File: config.mk
export PLATFORM = ihp-sg13g2
export DESIGN_NAME = iir_seq
export DESIGN_NICKNAME = d
export VERILOG_FILES = /design/src/rtl/iir_pkg.sv /design/src/rtl/iir_vpipe.sv /design/src/rtl/iir_seq.sv
export SDC_FILE = /design/constraint.sdc
export NUM_CORES = 1
export LEC_CHECK = 0
export BUFFER_PORTS_ARGS = -buffer_cell sg13g2_buf_2
export CAP_MARGIN = 30
export CORE_UTILIZATION = 30
export DETAILED_ROUTE_END_ITERATION = 12
export GPL_ROUTABILITY_DRIVEN = 0
export MAX_ROUTING_LAYER = Metal4
export SYNTH_ARGS = -nofsm -noshare
export SYNTH_HDL_FRONTEND = slang
export SYNTH_SLANG_ARGS = --single-unit
File: constraint.sdc
create_clock -name clk -period 3.3 [get_ports clk]
set_input_delay 0.33 -clock clk [delete_from_list [all_inputs] [get_ports clk]]
set_output_delay 0.33 -clock clk [all_outputs]
set_load 0.05 [all_outputs]
File: src/rtl/iir_pkg.sv
// Shared FSM state type, coefficient addresses and reset coefficients for the
// iir_seq sample/coefficient sequencer.
package iir_pkg;

    typedef enum logic [1:0] {
        ST_RUN    = 2'd0,
        ST_DRAIN  = 2'd1,
        ST_LOAD   = 2'd2,
        ST_SETTLE = 2'd3
    } state_t;

    localparam logic [2:0] ADDR_A0 = 3'd0;
    localparam logic [2:0] ADDR_A1 = 3'd1;
    localparam logic [2:0] ADDR_B0 = 3'd2;
    localparam logic [2:0] ADDR_B1 = 3'd3;
    localparam logic [2:0] ADDR_B2 = 3'd4;

    localparam int NUM_COEF = 5;

    localparam int DEF_A0 = -8;
    localparam int DEF_A1 = -8;
    localparam int DEF_B0 = 8;
    localparam int DEF_B1 = 16;
    localparam int DEF_B2 = 8;

    // Reset value of coefficient slot idx (slot order matches the cfg_addr map).
    function automatic int coef_default(input int idx);
        int v;
        case (idx)
            0:       v = DEF_A0;
            1:       v = DEF_A1;
            2:       v = DEF_B0;
            3:       v = DEF_B1;
            default: v = DEF_B2;
        endcase
        return v;
    endfunction

endpackage

File: src/rtl/iir_vpipe.sv
// LAT-deep valid shift register mirroring the external filter latency; the
// tail marks the cycle a result is present and the empty flag gates draining.
module iir_vpipe #(
    parameter int LAT = 2
) (
    input  logic i_clk,
    input  logic i_rst,
    input  logic i_vld,
    output logic o_tail,
    output logic o_empty
);

    logic [LAT-1:0] r_sr;

    always_ff @(posedge i_clk or posedge i_rst) begin
        if (i_rst) begin
            r_sr <= '0;
        end else begin
            r_sr[0] <= i_vld;
            for (int i = 1; i < LAT; i++) begin
                r_sr[i] <= r_sr[i-1];
            end
        end
    end

    assign o_tail  = r_sr[LAT-1];
    assign o_empty = ~|r_sr;

endmodule

File: src/rtl/iir_seq.sv
// Sample sequencer for an external IIR step engine: feeds samples, tracks
// results, and swaps shadow coefficients in only once the pipeline is empty.
module iir_seq
    import iir_pkg::*;
#(
    parameter int DW  = 8,
    parameter int LAT = 2,
    parameter int CW  = 16
) (
    input  logic          clk,
    input  logic          reset,
    input  logic          s_valid,
    input  logic [DW-1:0] s_data,
    output logic          s_ready,
    output logic          m_valid,
    output logic [DW-1:0] m_data,
    input  logic          cfg_wr,
    input  logic [2:0]    cfg_addr,
    input  logic [DW-1:0] cfg_data,
    input  logic          cfg_commit,
    output logic          cfg_busy,
    output logic [CW-1:0] sample_count,
    output logic [DW-1:0] iir_x,
    output logic          iir_enable,
    output logic          iir_clear,
    input  logic [DW-1:0] iir_z,
    output logic [DW-1:0] iir_a0,
    output logic [DW-1:0] iir_a1,
    output logic [DW-1:0] iir_b0,
    output logic [DW-1:0] iir_b1,
    output logic [DW-1:0] iir_b2
);

    state_t                r_state;
    logic                  r_busy;
    logic                  r_clear;
    logic [CW-1:0]         r_count;
    logic signed [DW-1:0]  r_shadow [NUM_COEF];
    logic signed [DW-1:0]  r_active [NUM_COEF];

    logic [DW-1:0]         r_x_p0;
    logic                  r_vld_p0;
    logic [DW-1:0]         r_mdata;

    logic                  w_accept;
    logic                  w_tail;
    logic                  w_pipe_empty;

    assign s_ready  = (r_state == ST_RUN);
    assign w_accept = s_valid & s_ready;

    // Control: state, commit handshake, sample counter, coefficient banks.
    always_ff @(posedge clk or posedge reset) begin
        if (reset) begin
            r_state <= ST_RUN;
            r_busy  <= 1'b0;
            r_clear <= 1'b0;
            r_count <= '0;
            for (int i = 0; i < NUM_COEF; i++) begin
                r_shadow[i] <= DW'(coef_default(i));
                r_active[i] <= DW'(coef_default(i));
            end
        end else begin
            r_clear <= 1'b0;

            if (cfg_wr) begin
                case (cfg_addr)
                    ADDR_A0: r_shadow[0] <= cfg_data;
                    ADDR_A1: r_shadow[1] <= cfg_data;
                    ADDR_B0: r_shadow[2] <= cfg_data;
                    ADDR_B1: r_shadow[3] <= cfg_data;
                    ADDR_B2: r_shadow[4] <= cfg_data;
                    default: ;
                endcase
            end

            if (w_accept) begin
                r_count <= r_count + CW'(1);
            end

            case (r_state)
                ST_RUN: begin
                    if (cfg_commit) begin
                        r_state <= ST_DRAIN;
                        r_busy  <= 1'b1;
                    end
                end
                ST_DRAIN: begin
                    // Results issued before the commit must leave with the old coefficients.
                    if (!r_vld_p0 && w_pipe_empty) begin
                        r_state <= ST_LOAD;
                        r_clear <= 1'b1;
                    end
                end
                ST_LOAD: begin
                    for (int i = 0; i < NUM_COEF; i++) begin
                        r_active[i] <= r_shadow[i];
                    end
                    r_count <= '0;
                    r_state <= ST_SETTLE;
                end
                ST_SETTLE: begin
                    r_state <= ST_RUN;
                    r_busy  <= 1'b0;
                end
                default: begin
                    r_state <= ST_RUN;
                    r_busy  <= 1'b0;
                end
            endcase
        end
    end

    // Stage p0: registered sample and step strobe towards the filter.
    always_ff @(posedge clk or posedge reset) begin
        if (reset) begin
            r_x_p0   <= '0;
            r_vld_p0 <= 1'b0;
            r_mdata  <= '0;
        end else begin
            r_vld_p0 <= w_accept;
            if (w_accept) begin
                r_x_p0 <= s_data;
            end
            if (w_tail) begin
                r_mdata <= iir_z;
            end
        end
    end

    iir_vpipe #(
        .LAT (LAT)
    ) u_vpipe (
        .i_clk   (clk),
        .i_rst   (reset),
        .i_vld   (r_vld_p0),
        .o_tail  (w_tail),
        .o_empty (w_pipe_empty)
    );

    // The filter result is only valid in the tail cycle; hold the last one otherwise.
    assign m_valid      = w_tail;
    assign m_data       = w_tail ? iir_z : r_mdata;

    assign cfg_busy     = r_busy;
    assign sample_count = r_count;
    assign iir_x        = r_x_p0;
    assign iir_enable   = r_vld_p0;
    assign iir_clear    = r_clear;

    assign iir_a0       = r_active[0];
    assign iir_a1       = r_active[1];
    assign iir_b0       = r_active[2];
    assign iir_b1       = r_active[3];
    assign iir_b2       = r_active[4];

endmodule

==> flow_summary_export.csv, run 1 <==
group,metric,value,unit
outcome,outcome,"complete, but fails checks",
outcome,violations,"fanout limit",
floorplan,start_util,0.307,
yosys,yosysWarnings,1,
yosys,synth_xor_area_frac,0.00503,
yosys,synth-simple-area-share,0.0865,
yosys,synth_comb_area_leader,"multiplexers",
power,vdd.ir_drop.worst,0.00463,V
grt,track_usage,0.0737,
run,timing.max_cap.violations,0,
timing,setup_ws,1.79,ns
floorplan,die_area,42000,sq um
floorplan,die_h,205,microns
routing,wire_per_inst,30.2,microns
clock_tree,htreeDepth,5,
clock_tree,clk_latency,0.36,ns
grt,overflow,0,
cells_and_area,n_antenna_cell,0,
clock_tree,cts_tree,"done",
worst_setup_path,cp.arrival,1.18,ns
power,p_leak,1140,nW
floorplan,coreArea,28200,sq um
worst_setup_path,crit_path_end_kind,"output pin",
worst_hold_path,whs_endpoint,"r_shadow[30]",
clock_tree,cts_buffers,49,
clock_tree,cts-hold-fix-buffers,0,
clock_tree,cts_resized,0,
worst_setup_path,crit_path_start_kind,"register",
cells_and_area,drive_gt1_frac,0.289,
yosys,yosys.area.top_type_share,0.673,
timing,holdWs,0.153,ns
timing,tns,0,ns
floorplan,rows,44,
timing,timing.final.crit_period,1.51,ns
timing,hold_viol_final,0,
timing,tightest_slew,0.413,ns
routing,remaining_drc_errors,0,
power,p_per_area,552,nW/um^2
grt,grt_pass1_vias,3550,
grt,grt_max_degree,17,
timing,slew_headroom,0.835,
cells_and_area,area_growth,30.8,%
routing,drt_iter0_drc,101,
timing,drv_fanout,1,
grt,antenna_found_initial,0,
yosys,ys_seq_area_frac,0.673,
timing,fin_skew,0.00682,ns
place,dpl_worst_slack,1.75,ns
yosys,syn-cell-area,8660,sq um
clock_tree,cts_post_setup_buffers_inserted,0,
floorplan,die_w,205,microns
yosys,synthTopCellsByArea,"dfrbpq_1 67%, mux2_1 17%, o21ai_1 2.3%, nor2_1 2.1%, nand2_1 1.8%",
yosys,synthMuxAreaShare,0.168,
yosys,ys_seq_elements,119,
yosys,synth_top_cell_by_area,"dfrbpq_1",
timing,drv_slew,0,
worst_setup_path,cp_max_fo,8,
yosys,syn_inst,366,
routing,routed_wl,16600,microns
worst_setup_path,cp.required,2.97,ns
timing,setup_viol,0,
floorplan,nWellTaps,0,
worst_hold_path,whs_path_depth,2,
worst_setup_path,r2r_start,"r_state[0]",
clock_tree,numClockSinks,119,
cells_and_area,fill_cells,1688,
place,io_buffers,108,
worst_setup_path,ff2ff_setup_slack,1.88,ns
yosys,ys_types,24,
worst_setup_path,r2r_end,"iir_b1[1]",
grt,grt_pass1_wl,25000,microns
clock_tree,cts_root_buf,"buf_8",
routing,num_vias,3163,
worst_setup_path,path_class,"register to output pin",
worst_setup_path,rr_worst_depth,5,
clock_tree,clk_pin_slew_worst_paths,0.02,ns
routing,via_per_inst,5.74,
yosys,synth_nets,398,
timing,max_clock_freq,664,MHz
yosys,synth_area_per_cell,23.7,sq um
timing,fin_crit_sh,0.456,
clock_tree,ctsLongestPathBuffers,3,
routing,drtAntennaViolNets,0,
cells_and_area,fin_nets,576,
place,dp_hpwl,12300,microns
yosys,synth_compound_area_frac,0.0360,
worst_hold_path,hold_path.class,"primary input to register",
floorplan,io_pins,109,
timing,rsz0062_at_grt,"no",
routing,dr.pass1.iters,4,
worst_hold_path,hold_start,"cfg_data[6]",
==> report_power, final <==
group | switching, mW | internal, mW | total, mW
sequential | 0.152 | 2.61 | 2.76
clock | 0.564 | 1.44 | 2.01
combinational | 0.974 | 0.512 | 1.49
==> worst max-delay path, cell delays in order (launching register included) <==
cell,delay (ns)
dfrbpq_1,0.21
buf_1,0.23
mux2_1,0.23
buf_2,0.15
==> area by class of cell <==
cell class / instances / area (sq um) / share of cell area
sequential: 119 / 5830 / 0.515
timing repair buffer: 144 / 1240 / 0.110
clock buffer: 49 / 1500 / 0.133
multi-input combinational: 203 / 2560 / 0.226
inverter: 27 / 147 / 0.0130
clock inverter: 9 / 49.0 / 0.00432
==> kinds of logic (layout without fill, tap and decap cells) <==
family / Yosys count / after routing
and+or+nand+nor: 86 / 86
buffers and inverters: 44 / 229
DFF: 119 / 119
AOI/OAI and AO/OA: 34 / 34
muxes: 80 / 80
xor gates and xnor gates: 3 / 3
==> cells in the final DEF, fill, tap and decap left out, drive strengths merged, types with 5 or more instances in the layout <==
cell,n
a21oi,11
and2,5
and3,6
buf,193
dfrbpq,119
inv,36
mux2,80
nand2,22
nand3,9
nand4,6
nor2,26
o21ai,22
==> per-stage QoR <==
stage | power [mW] | utilization | cells | cell area (sq um)
after floorplan | 3.82 | - | 366 | 8660
after global placement | 4.27 | 0.347 | 493 | 9770
after detailed placement | 4.29 | 0.347 | 493 | 9770
after CTS | 6.32 | 0.402 | 551 | 11300
after global routing | 6.49 | 0.402 | 551 | 11300
final | 6.25 | 0.402 | 551 | 11300
==> per-layer routing <==
layer,wire length [microns],track usage
Metal2,8500,0.122
Metal5,0,-
Metal3,8150,0.0933
Metal4,5,0
==> worst max-delay path by stage <==
stage / from / end
floorplan: reset / cfg_busy
CTS: u_vpipe.r_sr[1] / m_data[7]
global route: u_vpipe.r_sr[1] / m_data[0]
global placement: reset / r_shadow[22]
detailed placement: reset / iir_b2[2]
finish: u_vpipe.r_sr[1] / m_data[0]
==> synth_stat cells, drive strengths merged <==
cell type and n:
dfrbpq 119, mux2 80, inv 27, nor2 26
nand2 22, o21ai 22, buf 17, a21oi 11
nand3 9, and3 6, nand4 6, and2 5
nand2b 3, nor2b 2, nor3 2, nor4 2
or2 2, xor2 2, a21o 1, and4 1
xnor2 1
==> state kept, by name, summed over array words and instances (netlist names) <==
register and count:
cfg_busy 1, iir_a0 8, iir_a1 8, iir_b0 8
iir_b1 8, iir_b2 8, iir_clear 1, iir_enable 1
iir_x 8, r_mdata 8, r_shadow 40, r_state 2
sample_count 16, u_vpipe.r_sr 2
Power figures use the tool's default switching activity.
==> inputs of run 2 (changes only) <==
clock period = 1.3 ns   (was 3.3 ns; I/O delays follow)
==> run 2 against run 1 <==
Effect of this change:
- global-route usage is 0.36 points higher
- cell area increased by 5.4%
- combinational power increased to 2.6 times the previous value
- clock power rose to 2.5 times the previous value
- worst setup slack lost 1.7 ns
- sequential power grew to 2.5 times the previous value
- the flow still finishes with violations (fanout limit)
==> flow_summary_export.csv, run 2 (same netlist as run 1, synthesis figures left out) <==
group,metric,value,unit
routing,drt_iter0_drc,105,
worst_setup_path,cp.arrival,1.07,ns
routing,drtAntennaViolNets,0,
grt,grt_pass1_vias,3637,
grt,grt_pass1_wl,25900,microns
timing,max_clock_freq,832,MHz
worst_setup_path,crit_path_start_kind,"register",
power,vdd.ir_drop.worst,0.0130,V
clock_tree,ctsLongestPathBuffers,3,
clock_tree,clk_pin_slew_worst_paths,0.02,ns
grt,track_usage,0.0773,
timing,setup_viol,0,
place,io_buffers,108,
timing,drv_fanout,1,
worst_setup_path,worst-path-buf-inv,2,
clock_tree,clk_latency,0.37,ns
timing,tightest_slew,0.385,ns
power,p_per_area,1340,nW/um^2
routing,wire_per_inst,29.0,microns
place,dp_hpwl,12400,microns
clock_tree,cts_root_buf,"buf_8",
routing,routed_wl,17100,microns
cells_and_area,fill_cells,1628,
timing,tns,0,ns
worst_setup_path,worst_path_largest_cell_delay,0.22,ns
cells_and_area,final_cell_mix,"119 x dfrbpq_1, 115 x buf_2, 80 x mux2_1",
cells_and_area,fin_nets,615,
grt,antenna_found_initial,0,
cells_and_area,top_register,"r_shadow",
clock_tree,cts_buffers,49,
grt,grt_max_degree,17,
timing,rsz0062_at_grt,"no",
worst_setup_path,path_class,"register to output pin",
timing,timing.final.crit_period,1.20,ns
worst_setup_path,cp_slowest_cell,"dfrbpq_1",
floorplan,coreArea,28200,sq um
worst_hold_path,hold_path.class,"primary input to async pin",
worst_setup_path,critical_path.cell_chain,"buf_4 > mux2_1 > buf_2",
power,p_leak,1120,nW
clock_tree,cts_tree,"done",
outcome,outcome,"complete, but fails checks",
timing,holdWs,0.0109,ns
timing,slew_headroom,0.847,
cells_and_area,multiInputGateArea,2560,sq um
timing,hold_viol_final,0,
floorplan,die_h,205,microns
cells_and_area,largest_reg_flops,40,
cells_and_area,n_antenna_cell,0,
routing,num_vias,3303,
cells_and_area,drive_gt1_frac,0.293,
cells_and_area,register_area,5830,sq um
cells_and_area,area_growth,37.8,%
worst_setup_path,cp_max_fo,8,
outcome,violations,"fanout limit",
routing,via_per_inst,5.60,
routing,dr.pass1.iters,5,
floorplan,nWellTaps,0,
clock_tree,htreeDepth,5,
floorplan,rows,44,
clock_tree,numClockSinks,119,
run,timing.max_cap.violations,0,
timing,drv_slew,0,
timing,fin_skew,0.0162,ns
floorplan,die_w,205,microns
worst_setup_path,crit_path_end_kind,"output pin",
routing,remaining_drc_errors,0,
worst_setup_path,crit_family,"buffers and inverters",
cells_and_area,layout_commonest_cell,"dfrbpq_1",
grt,overflow,0,
timing,fin_crit_sh,0.924,
floorplan,io_pins,109,
floorplan,start_util,0.307,
worst_setup_path,cp.required,1.17,ns
floorplan,die_area,42000,sq um
run 2: changes by cell type in the layout (fill, tap and decap cells not counted), sizes merged:
cell         previous run  this run
dlygate4sd3             0        25
buf                   193       207
run 2: layout make-up:
cell class,instances,share of cell area
Sequential cell,119,0.488
Multi-Input combinational cell,203,0.214
Timing Repair Buffer,183,0.154
Clock buffer,49,0.126
Inverter,27,0.0128
Clock inverter,9,0.00410
run 2: report_power, final:
group          internal [mW]  total (mW)  switching (mW)
registers               6.62        7.01           0.395
clock network           3.66        5.09            1.43
logic                   1.43        3.94            2.51
total                   11.7        16.0            4.34
run 2: worst register-to-register path, delay by kind of cell (launching register included):
kind / cells / stage delay (ns)
mux: 1 / 0.17
buf+inv: 2 / 0.33
flops: 1 / 0.23
simple gates: 1 / 0.30
run 2: path summary, 6_finish.rpt:
path                                 start               to  slack, ns  depth (start not counted)
setup reg to reg                r_state[1]        iir_a0[0]       0.16                          4
hold reg to reg            u_vpipe.r_sr[0]  u_vpipe.r_sr[1]       0.23                          0
setup / recovery           u_vpipe.r_sr[1]        m_data[1]        0.1                          3
max in group asynchronous            reset     r_shadow[26]       0.81                          4
hold / removal                       reset     r_shadow[13]       0.01                          2
min in group clk               cfg_addr[2]     r_shadow[29]       0.05                          4
run 2: per-layer routing:
metal   share of wire  wire length, microns  global-route usage  up-vias
Metal5              0                     0                   -        -
Metal4         0.0050                    86                   0        0
Metal3           0.48                  8250              0.0965       11
Metal2           0.51                  8790               0.130     1509
Metal1              -                     -                   -     1783
run 2: through the flow:
step / std cells / utilization / instance area, sq um / setup WS [ns] / power [mW]
3_3_place_gp: 506 / 0.353 / 9960 / 0.188 / 10.9
4_1_cts: 590 / 0.423 / 11900 / 0.0314 / 16.2
2_1_floorplan: 366 / - / 8670 / 0.142 / 9.66
6_report: 590 / 0.424 / 11900 / 0.0987 / 16.0
3_5_place_dp: 507 / 0.354 / 9970 / 0.145 / 11.0
5_1_grt: 590 / 0.424 / 11900 / 0.0309 / 16.7
run 2: repair_timing:
item | CTS | global route
hold endpoints to repair | 53 | 0
setup endpoints to repair | 7 | 1
pin swaps | 0 | 0
hold buffers | 25 | 0
cloned | 0 | 0
gates resized for setup | 1 | 1
setup buffers | 0 | 0
